<file path="config.mk">
export PLATFORM = ihp-sg13g2
export DESIGN_NAME = pi_uart_rx
export DESIGN_NICKNAME = d
export VERILOG_FILES = /design/src/rtl/pi_uart_rx.sv
export SDC_FILE = /design/constraint.sdc
export NUM_CORES = 1
export LEC_CHECK = 0
export BUFFER_PORTS_ARGS = -buffer_cell sg13g2_buf_4
export CORE_ASPECT_RATIO = 0.9
export CORE_MARGIN = 20
export CORE_UTILIZATION = 50
export CTS_BUF_LIST = sg13g2_buf_2
export CTS_CLUSTER_DIAMETER = 40
export DETAILED_ROUTE_END_ITERATION = 10
export PLACE_DENSITY = 0.7
export SLEW_MARGIN = 30
export SYNTH_ARGS = -nofsm -noshare
export SYNTH_HDL_FRONTEND = slang
export SYNTH_SLANG_ARGS = --single-unit
</file>
<file path="constraint.sdc">
create_clock -name clk -period 1.6 [get_ports clk]
set_input_delay 0.16 -clock clk [delete_from_list [all_inputs] [get_ports clk]]
set_output_delay 0.16 -clock clk [all_outputs]
set_load 0.02 [all_outputs]
</file>
<file path="src/rtl/pi_uart_rx.sv">
// 8N1 UART receiver for the Raspberry Pi GPIO link: mid-bit sampling with a
// 2-flop synchronizer, one-cycle valid / frame_err pulses and a busy flag.
module pi_uart_rx #(
  parameter int unsigned DIV = 434
) (
  input  logic       clk,
  input  logic       rst,
  input  logic       rx,
  output logic [7:0] data,
  output logic       valid,
  output logic       frame_err,
  output logic       busy
);

  localparam int unsigned TW = (DIV > 1) ? $clog2(DIV) : 1;
  localparam logic [TW-1:0] HALF_M1 = TW'(DIV / 2 - 1);
  localparam logic [TW-1:0] FULL_M1 = TW'(DIV - 1);

  typedef enum logic [2:0] {
    IDLE,
    START,
    DATA,
    STOP,
    WAIT_HIGH
  } state_t;

  state_t        state_q;
  logic          rx_m_q;
  logic          rx_s_q;
  logic [TW-1:0] timer_q;
  logic [2:0]    idx_q;
  logic [7:0]    shift_q;
  logic [7:0]    data_q;
  logic          valid_q;
  logic          ferr_q;
  logic          busy_q;
  logic          half_tick;
  logic          full_tick;

  always_ff @(posedge clk) begin
    if (rst) begin
      rx_m_q <= 1'b1;
      rx_s_q <= 1'b1;
    end else begin
      rx_m_q <= rx;
      rx_s_q <= rx_m_q;
    end
  end

  always_comb begin
    half_tick = (timer_q == HALF_M1);
    full_tick = (timer_q == FULL_M1);
  end

  // The stop bit is judged at its midpoint and IDLE is re-entered right there,
  // so a start edge directly following the stop bit is still caught.
  always_ff @(posedge clk) begin
    if (rst) begin
      state_q <= IDLE;
      timer_q <= '0;
      idx_q   <= '0;
      shift_q <= '0;
      data_q  <= '0;
      valid_q <= 1'b0;
      ferr_q  <= 1'b0;
      busy_q  <= 1'b0;
    end else begin
      valid_q <= 1'b0;
      ferr_q  <= 1'b0;
      case (state_q)
        IDLE: begin
          if (!rx_s_q) begin
            state_q <= START;
            timer_q <= '0;
            busy_q  <= 1'b1;
          end
        end
        START: begin
          if (half_tick) begin
            timer_q <= '0;
            idx_q   <= '0;
            if (rx_s_q) begin
              state_q <= IDLE;
              busy_q  <= 1'b0;
            end else begin
              state_q <= DATA;
            end
          end else begin
            timer_q <= timer_q + TW'(1);
          end
        end
        DATA: begin
          if (full_tick) begin
            timer_q         <= '0;
            shift_q[idx_q]  <= rx_s_q;
            idx_q           <= idx_q + 3'd1;
            if (idx_q == 3'd7) begin
              state_q <= STOP;
            end
          end else begin
            timer_q <= timer_q + TW'(1);
          end
        end
        STOP: begin
          if (full_tick) begin
            timer_q <= '0;
            if (rx_s_q) begin
              data_q  <= shift_q;
              valid_q <= 1'b1;
              state_q <= IDLE;
              busy_q  <= 1'b0;
            end else begin
              ferr_q  <= 1'b1;
              state_q <= WAIT_HIGH;
            end
          end else begin
            timer_q <= timer_q + TW'(1);
          end
        end
        WAIT_HIGH: begin
          if (rx_s_q) begin
            state_q <= IDLE;
            busy_q  <= 1'b0;
          end
        end
        default: begin
          state_q <= IDLE;
          busy_q  <= 1'b0;
        end
      endcase
    end
  end

  assign data      = data_q;
  assign valid     = valid_q;
  assign frame_err = ferr_q;
  assign busy      = busy_q;

endmodule
</file>
==> Word-level counts from Yosys, hierarchy flattened <==
Index checks and enable logic that the tools add are counted.
{ "classes": {"addsub": 2, "multipliers": 0, "div": 0, "order_cmp": 2, "eq_ne": 13, "shift": 0, "muxes": 26, "bitwise_logic": 3, "n_reduce_logical": 12} }
{ "ops": {"columns": ["operator", "count"], "rows": [
  ["two-way mux 3 bit", 9],
  ["two-way mux 9 bit", 3],
  ["one-hot mux 9 bit (3 select lines)", 1],
  ["one-hot mux 3 bit (5 select lines)", 1],
  ["!= test 2 bit (second input constant)", 6],
  ["adder 9 x 1 -> 9 bit (second input constant)", 1],
  ["== test 9 x 8 -> 1 bit (second input constant)", 1],
  ["== test 9 bit (second input constant)", 1],
  ["bitwise mux 8 bit", 1],
  ["two-way mux 1 bit", 7],
  ["== test 3 x 2 -> 1 bit (second input constant)", 2],
  ["== test 3 bit (second input constant)", 2],
  ["one-hot mux 3 bit (2 select lines)", 1],
  ["AND reduction 3 bit", 2],
  ["AND reduction 6 bit", 1],
  ["one-hot mux 1 bit (5 select lines)", 1],
  ["< comparator 3 x 4 -> 1 bit (second input constant)", 1],
  ["AND reduction 2 bit", 2],
  ["AND reduction 4 bit", 1],
  ["adder 3 x 1 -> 3 bit (second input constant)", 1],
  ["demux 1 bit (select 3 bit)", 1],
  ["== test 3 x 1 -> 1 bit (second input constant)", 1],
  ["greater-or-equal comparator 3 x 1 -> 1 bit (second input constant)", 1],
  ["logical NOT 3 bit", 1],
  ["7 further kinds", 9]
]} }
{ "word_totals": {"ff_bits": 36, "latchBits": 0, "mem_bits_rw": 0, "romBits": 0, "input_bits": 3, "output_inout_bits": 11, "wordCells": 68, "n_memories": 0} }

==> Depth between registers and ports, before layout <==
Gate-level depths: netlist of the first run.
{ "logic_depth": {"depth_word": 5, "depth_mapped": 7} }

==> Worst setup path before layout of the first run <==
No wires, ideal clock.
{ "synth_timing": {"kind": "register to register", "start": "register timer_q[5]", "end": "register state_q[1]", "setup_time_ns": 0.122, "t_arrival_ns": 1.026, "t_required_ns": 1.478, "setup_slack_ns": 0.452, "path_stages_with_launch": 6, "synth_period_minus_slack_ns": 1.148, "path_cell_list": "dfrbpq_1 -> inv_2 -> nor4_2 -> nand4_1 -> a221oi_1 -> mux2_1"} }
{ "synth_between": {"elab_chain_len": 3, "word_cells_on_any_way": 6, "classes_between": "eq/ne (5); reduce/logical (1)"} }
{ "synth_rtl": {"columns": ["element", "line_no", "source"], "rows": [
  ["start: declaration", "30", "logic [TW-1:0] timer_q;"],
  ["start signal: assignment", "89", "timer_q <= timer_q + TW'(1);"],
  ["start signal: assignment", "101", "timer_q <= timer_q + TW'(1);"],
  ["start signal: assignment", "117", "timer_q <= timer_q + TW'(1);"],
  ["== test 9 bit / == test 9 x 8 -> 1 bit (equally long branches)", "52, 51", null],
  ["!= test 2 bit (no line)", null, null],
  ["AND reduction 6 bit (no line) (*)", null, null],
  ["end signal: assignment", "59", "state_q <= IDLE;"],
  ["end signal: assignment", "73", "state_q <= START;"],
  ["end signal: assignment", "83", "state_q <= IDLE;"],
  ["end: declaration", "27", "state_t state_q;"]
]} }
Mark *: on every way between the ends. The rest lies on a longest branch, timed or not.
A chain may end at the register's enable or synchronous reset.

==> Worst setup path after layout of the first run <==
{ "layout_timing": {"start": "register timer_q[5]", "end": "register data_q[6], in the netlist data[6]"} }
{ "layout_between": {"elab_chain_len": 2} }
{ "layout_rtl": {"columns": ["element", "line_no", "source"], "rows": [
  ["== test 9 bit", "52", "full_tick = (timer_q == FULL_M1);"],
  ["AND reduction 3 bit (no line)", null, null],
  ["end signal: assignment", "108", "data_q <= shift_q;"],
  ["end: declaration", "33", "logic [7:0] data_q;"]
]} }
Every way passes these cells.

==> results of run 1 <==
state kept, by name, indices dropped and copies added (netlist names):
signal / flops
rx_m_q: 1
state_q: 3
busy: 1
valid: 1
shift_q: 8
data: 8
frame_err: 1
idx_q: 3
timer_q: 9
rx_s_q: 1
stage by stage:
| stage | area (um2) | power, W |
|---|---|---|
| 2_1_floorplan | 3900 | 0.00128 |
| 3_3_place_gp | 4070 | 0.00130 |
| 3_5_place_dp | 4070 | 0.00130 |
| 4_1_cts | 4170 | 0.00162 |
| 5_1_grt | 4170 | 0.00166 |
| 6_report | 4170 | 0.00161 |
routing by layer:
layer	wire (um)	vias up
Metal1	-	876
Metal2	2820	704
Metal3	2880	20
Metal5	0	-
Metal4	110	0
kinds of logic (layout without fill, tap and decap cells):
group | count (synthesis) | count (layout) | synth area share [%]
AND/OR/NAND/NOR | 106 | 106 | 27.5
flip-flops | 36 | 36 | 48.4
AO/OA/AOI/OAI | 35 | 35 | 9.66
buffers and inverters | 19 | 48 | 4.53
multiplexers | 14 | 14 | 6.97
XOR/XNOR | 7 | 7 | 2.79
other | 1 | 36 | 0.199
area by class of cell:
type / instances / area, um2
Inverter: 8 / 45.4
Sequential cell: 36 / 1760
Fill cell: 382 / 2610
Timing Repair Buffer: 27 / 290
Clock buffer: 9 / 81.6
Multi-Input combinational cell: 162 / 1710
Clock inverter: 4 / 21.8
Tie cell: 36 / 261
power groups by stage:
stage	sequential [W]	combinational (W)	clock, W
3_3_place_gp	0.00124	0.0000615	0
2_1_floorplan	0.00124	0.0000445	0
6_report	0.00122	0.0000636	0.000323
3_5_place_dp	0.00124	0.0000617	0
5_1_grt	0.00122	0.0000714	0.000374
4_1_cts	0.00122	0.0000619	0.000337
worst paths after layout:
check               end  slack [ns]  cells after the start
max reg2reg     data[6]        0.26                      5
max             data[6]        0.26                      5
min          timer_q[6]        0.08                      2
min reg2reg      rx_s_q        0.29                      1
cells in the final DEF, fill, tap and decap left out, types with 7 or more instances in the layout:
master    Yosys  routed
dfrbpq_1     36      36
tiehi         1      36
nand2_1      19      19
and2_1       16      16
a21oi_1      15      15
mux2_1       14      14
buf_1         8      14
nor2_1       13      13
nand4_1      13      13
o21ai_1      13      13
buf_4         1      13
inv_1         7      11
nor2b_1      10      10
buf_2         0       9
nor3_1        7       7
==> flow_summary.toml, run 1 <==
[timing]
clock.fmax_ghz = 0.746
period_minus_slack_ns = 1.34
fin_setup_tns_ns = 0
worst_slew_pin_slew_ns = 0.258
finalHoldViolCount = 0
setup-violations-final = 0
worst_slack_ns = 0.259
drv_fanout = 0
slew_violations = 0
post-route-period-util_pct = 83.8
rsz0062_at_grt = "no"
clock_skew_ns = 0.0174
worst_hold_slack_ns = 0.0769
slew-limit-headroom_pct = 89.7

[route]
wl_per_cell_um = 20.6
dr_total_vias = 1600
initialDrtViolationCount = 103
drc = 0
ant_nets = 0
vias_per_cell = 5.67
drt-total-wl_mm = 5.81
drt_pass1_iterations = 4

[floorplanning]
die_w_um = 130
dieArea_um2 = 15700
io_pins = 14
nWellTaps = 0
die_h_um = 121
start_util_pct = 53.7
coreArea_um2 = 6790
std_cell_rows = 20

[cts]
cts_setup_buffers = 0
clock_latency_ns = 0.26
clock_path_buffers = 2
cts.reportedPaths.clkPinSlew_ns = 0.06
clockRootBuffer = "buf_2"
clock_sinks = 36
cts_hold_buf = 0
htree_levels = 3
cts_resized = 0
cts_buffers = 9
cts_tree = "done"

[global_route]
grt_start_max_net_pins = 9
grt_usage_pct = 5.56
grt_use_metal4_pct = 0.157
overflow = 0
grt-busiest-layer = "Metal2"
use_metal3_pct = 9.94
metal2_usage_pct = 12.5
grt_pass1_wl_mm = 9.60
grt_antenna_before_repair = 0
grt_pass1_vias = 1649

[place]
placedCellCount = 269
place_congestion = 0.488
io_buffers = 13
dp_hpwl_mm = 4.47
dp_slack_ns = 0.280

[worst_hold_path]
hp-class = "in -> reg"
min-delay-start = "rst"

[critical_path]
worstPathCellList = "inv_2 > or4_2 > or4_1 > mux2_1 > and2_1"
cpPeakStageDelay_ns = 0.36
cp_num_buf_inv = 1
r2r_start = "timer_q[5]"
cp_top_family = "simple AND/OR/NAND/NOR gates"
critPathArrivalTime_ns = 1.48
cp-end-kind = "flop"
crit_path_start = "timer_q[5]"
crit_type = "reg -> reg"
crit_fanout = 8
start_kind = "flop"
critPathRequiredTime_ns = 1.74
slowest_stage = "or4_1"

[cells_and_area]
final_core_util_pct = 61.5
layout-drive-gt1-share_pct = 10.6
area_delta_synth_final_pct = 14.5
antenna_cells = 0
stdcell_count = 282
layout.nets = 283

[pwr]
power_density_nw_per_um2 = 385
switching_share_pct = 15.8
power.leakage_nw = 176
p_comb_share_pct = 4.0
switchingPower_w = 0.000254
power_frac_clock_pct = 20.1
pwr-share-seq_pct = 75.9
peakVddDrop_v = 0.00518
p_int_w = 0.00135

[synth]
syn_area_um2 = 3650
yosysUniqueCellTypes = 36
synth_top_area_cell = "dfrbpq_1"
synth_area_leaders = "dfrbpq_1, mux2_1, and2_1, nand4_1, nand2_1"
yosysTopAreaCellShare_pct = 48.4
synthTopCellsByCount = "dfrbpq_1, nand2_1, and2_1"
synth.most_common_cell = "dfrbpq_1"
yosysWarnings = 1
avgSynthCellArea_um2 = 16.7
synth_cells = 218
yosysSeqAreaShare_pct = 48.4
ys_ff_latch = 36
synth-main-ff-cell = "dfrbpq_1"

[status]
outcome = "completed"

[run]
cap_viol_max_count = 0
No activity file was read; power rests on OpenSTA's default activity.
==> run 2, diff against run 1 <==
PLACE_DENSITY = 0.72   (was 0.7)
clock period = 1.2 ns   (was 1.6 ns; I/O delays follow)
==> flow_summary.toml, run 2 (synthesis gave the netlist of run 1 again) <==
[critical_path]
crit_fanout = 4
r2r_start = "timer_q[3]"
start_kind = "flop"
crit_type = "reg -> reg"
critPathArrivalTime_ns = 1.36
cp-end-kind = "flop"
worstPathCellList = "nand2b_2 > nor4_2 > nand4_1 > a221oi_1 > mux2_1"
critPathRequiredTime_ns = 1.34
timing.rr.end = "state_q[1]"
cpPeakStageDelay_ns = 0.21
cp_num_buf_inv = 0
cp_top_family = "simple AND/OR/NAND/NOR gates"
reg2reg_depth = 5
r2r_slack_ns = -0.02
slowest_stage = "a221oi_1"

[cells_and_area]
layout.nets = 317
largest_reg_flops = 9
final_cell_mix = "buf_1, tiehi, dfrbpq_1"
top_register = "timer_q"
layout-drive-gt1-share_pct = 15.8
area_delta_synth_final_pct = 23.1
final_core_util_pct = 66.1
fillerInstances = 379
design_area_um2 = 4490
final_common_cell = "buf_1"
antenna_cells = 0

[place]
placed_cell_area_um2 = 4290
place_congestion = 0.485
dp_hpwl_mm = 4.89
io_buffers = 13

[global_route]
grt_start_max_net_pins = 9
grt_pass1_wl_mm = 10.4
grt_use_metal4_pct = 0.188
grt-busiest-layer = "Metal2"
overflow = 0
metal2_usage_pct = 14.4
grt_pass1_vias = 1784
grt_antenna_before_repair = 0
use_metal3_pct = 10.1
grt_usage_pct = 5.99

[route]
initialDrtViolationCount = 105
drt-total-wl_mm = 6.38
dr_total_vias = 1764
wl_per_cell_um = 20.2
vias_per_cell = 5.58
ant_nets = 0
drt_pass1_iterations = 4
drc = 0

[cts]
clock_path_buffers = 2
cts_hold_buf = 0
clock_sinks = 36
cts_tree = "done"
htree_levels = 3
clockRootBuffer = "buf_2"
cts_buffers = 9
clock_latency_ns = 0.26
cts.reportedPaths.clkPinSlew_ns = 0.06

[floorplanning]
io_pins = 14
std_cell_rows = 20
die_h_um = 121
nWellTaps = 0
die_w_um = 130
coreArea_um2 = 6790
dieArea_um2 = 15700
start_util_pct = 53.7

[timing]
clock.fmax_ghz = 0.820
period_minus_slack_ns = 1.22
rsz0062_at_grt = "yes"
clock_skew_ns = 0.0135
slew_violations = 0
worst_slew_pin_slew_ns = 0.186
setup-violations-final = 2
slew-limit-headroom_pct = 92.6
finalHoldViolCount = 0
post-route-period-util_pct = 102
drv_fanout = 0
worst_slack_ns = -0.0191

[status]
outcome = "complete, but fails checks"
violations = "setup timing"

[pwr]
power.leakage_nw = 157
peakVddDrop_v = 0.00544
power_density_nw_per_um2 = 480

[worst_hold_path]
min-delay-start = "rx"
hp-class = "in -> reg"
min_to = "rx_m_q"
whs_path_depth = 2

[run]
cap_viol_max_count = 0
run 2: changes by cell type in the layout (fill, tap and decap cells not counted), moves of 2 or more:
| cell | change |
|---|---|
| buf_2 | +7 |
| buf_1 | +25 |
| nor2_1 | -2 |
| dfrbpq_2 | +4 |
| a21oi_2 | +2 |
| a21oi_1 | -2 |
| dfrbpq_1 | -4 |
| nor2_2 | +2 |
run 2: repair_timing:
item / CTS / global route
setup endpoints to repair: 6 / 24
resized for setup: 6 / 12
setup buffers: 0 / 6
gates cloned: 0 / 0
pin swaps: 2 / 15
run 2: metrics by stage:
stage                     hold slack (ns)  setup WS (ns)  power [W]  setup TNS (ns)  cells
final                              0.0400        -0.0191    0.00216         -0.0337    316
after global routing               0.0118        -0.0906    0.00223          -0.465    316
after CTS                          0.0221        0.00135    0.00217               0    310
after detailed placement            0.271        -0.0160    0.00174         -0.0160    297
after global placement              0.269     -0.0000787    0.00174      -0.0000787    297
after floorplan                     0.225         0.0518    0.00171               0    253
run 2: report_power, final:
| group | switching [W] | internal, W |
|---|---|---|
| Sequential | 0.00000625 | 0.00162 |
| Combinational | 0.0000626 | 0.0000345 |
| Clock | 0.000275 | 0.000157 |
run 2: cell type report:
| cell class | count | area (um2) | area share [%] |
|---|---|---|---|
| Clock buffer | 9 | 81.6 | 1.82 |
| Clock inverter | 4 | 21.8 | 0.485 |
| Inverter | 8 | 45.4 | 1.01 |
| Multi-Input combinational cell | 162 | 1730 | 38.6 |
| Sequential cell | 36 | 1770 | 39.5 |
| Tie cell | 36 | 261 | 5.82 |
| Timing Repair Buffer | 61 | 573 | 12.8 |
run 2: how the worst max path moves through the flow:
| stage | from | endpoint | slack (ns) | depth (start not counted) |
|---|---|---|---|---|
| floorplan | timer_q[5] | state_q[1] | 0.05 | 5 |
| global placement | state_q[1] | shift_q[7] | -0.00008 | 5 |
| detailed placement | state_q[1] | shift_q[7] | -0.02 | 5 |
| CTS | timer_q[3] | state_q[1] | 0.001 | 5 |
| global route | timer_q[5] | state_q[1] | -0.09 | 6 |
| finish | timer_q[3] | state_q[1] | -0.02 | 5 |
run 2: metal layers:
metal / routed length [um] / up-vias
Metal1: - / 948
Metal2: 3210 / 781
Metal3: 2940 / 35
Metal4: 226 / 0
Metal5: 0 / -
==> run 3, diff against run 2 <==
SETUP_SLACK_MARGIN = 0.3   (was unset)
==> flow_summary.toml, run 3 (synthesis gave the netlist of run 1 again) <==
[status]
outcome = "completed"

[route]
dr_wl_metal4_um = 326
drt_pass1_iterations = 4
wl_per_cell_um = 20.6
wl_metal3_mm = 2.89
vias_per_cell = 5.62
ant_nets = 0
initialDrtViolationCount = 146
drc = 0
dr_total_vias = 1820
drt-total-wl_mm = 6.67
wl_metal2_mm = 3.46

[floorplanning]
nWellTaps = 0
dieArea_um2 = 15700
die_h_um = 121
start_util_pct = 53.7
coreArea_um2 = 6790
die_w_um = 130
io_pins = 14
std_cell_rows = 20

[cells_and_area]
area_delta_synth_final_pct = 27.9
layout-drive-gt1-share_pct = 24.7
top_register = "timer_q"
design_area_um2 = 4660
largest_reg_flops = 9
antenna_cells = 0
final_cell_mix = "buf_1, tiehi, dfrbpq_1"
layout.nets = 322
final_common_cell = "buf_1"
fillerInstances = 348
stdcell_count = 324

[critical_path]
crit_type = "reg -> reg"
crit_fanout = 3
timing.rr.end = "state_q[1]"
crit_path_end = "state_q[1]"
r2r_start = "timer_q[5]"
crit_path_start = "timer_q[5]"
reg2reg_depth = 6
cp-end-kind = "flop"
r2r_slack_ns = 0.02
critPathRequiredTime_ns = 1.36
critPathArrivalTime_ns = 1.34
start_kind = "flop"

[place]
io_buffers = 13
placed_cell_area_um2 = 4240
dp_hpwl_mm = 4.68
place_congestion = 0.488
placedCellCount = 286

[timing]
rsz0062_at_grt = "yes"
finalHoldViolCount = 0
drv_fanout = 0
period_minus_slack_ns = 1.18
post-route-period-util_pct = 98.3
slew-limit-headroom_pct = 91.8
clock.fmax_ghz = 0.848
setup-violations-final = 0
fin_setup_tns_ns = 0
worst_slew_pin_slew_ns = 0.205
slew_violations = 0
clock_skew_ns = 0.0217

[cts]
clock_latency_ns = 0.26
cts.reportedPaths.clkPinSlew_ns = 0.08
clockRootBuffer = "buf_2"
clock_sinks = 36
cts_tree = "done"
cts_buffers = 9
clock_path_buffers = 2
htree_levels = 3
cts_hold_buf = 0

[global_route]
overflow = 0
grt_pass1_vias = 1835
grt_pass1_wl_mm = 10.6
grt_usage_pct = 6.12
grt_start_max_net_pins = 9
grt_antenna_before_repair = 0

[pwr]
power_density_nw_per_um2 = 478
power.leakage_nw = 155
peakVddDrop_v = 0.00402

[worst_hold_path]
hp-class = "in -> reg"

[run]
cap_viol_max_count = 0
[run 3: cell types whose count changed in the layout (fill, tap and decap cells not counted), sizes merged]
cell	previous run	this run
buf	70	78
[run 3: report_power, final]
group	internal (W)	switching, W
Sequential	0.00162	0.00000891
Clock	0.000205	0.000287
Combinational	0.0000393	0.0000666
Total	0.00186	0.000363
[run 3: how the worst min path moves through the flow]
stage	start	endpoint	slack [ns]	depth (start not counted)
global placement	rx_m_q	rx_s_q	0.27	1
CTS	rx	rx_m_q	0.03	2
global route	rx	rx_m_q	0.005	2
detailed placement	rx_m_q	rx_s_q	0.27	1
finish	rx	rx_m_q	0.04	2
floorplan	rx	rx_m_q	0.23	1
[run 3: area by class of cell]
type / count / area, um2 / share of cell area [%]
multi-input combinational: 162 / 1800 / 38.6
clock buffer: 12 / 109 / 2.33
clock inverter: 4 / 21.8 / 0.467
tie: 36 / 261 / 5.60
sequential: 36 / 1780 / 38.2
inverter: 8 / 45.4 / 0.973
timing repair buffer: 66 / 646 / 13.9
[run 3: worst max-delay path, cell delays in order (launching register included)]
cell and delay, ns:
dfrbpq_2 0.21, buf_1 0.11, nand2_1 0.07, or4_1 0.19, a21o_1 0.13, a221oi_1 0.18
mux2_1 0.19
[run 3: timing repair]
item / CTS / global route
pin swaps: 24 / 14
endpoints found under the setup margin: 34 / 34
setup buffers: 15 / 7
gates cloned: 0 / 0
resized for setup: 27 / 11
[run 3: metal layers]
metal   vias up  GRT usage (%)  part of all wire, %
Metal1      962              -                    -
Metal2      793           15.7                   52
Metal3       65           9.50                   43
Metal4        0          0.313                  4.9
Metal5        -              0                    0
[run 3: metrics by stage]
| stage | total power, W | hold WS (ns) | setup slack (ns) | utilization (%) |
|---|---|---|---|---|
| 5_1_grt | 0.00230 | 0.00482 | -0.0425 | 68.7 |
| 3_5_place_dp | 0.00174 | 0.269 | 0.0318 | 62.5 |
| 3_3_place_gp | 0.00174 | 0.269 | 0.0442 | 62.5 |
| 4_1_cts | 0.00223 | 0.0287 | 0.0521 | 67.4 |
| 2_1_floorplan | 0.00171 | 0.225 | 0.0705 | - |
| 6_report | 0.00223 | 0.0403 | 0.0204 | 68.7 |
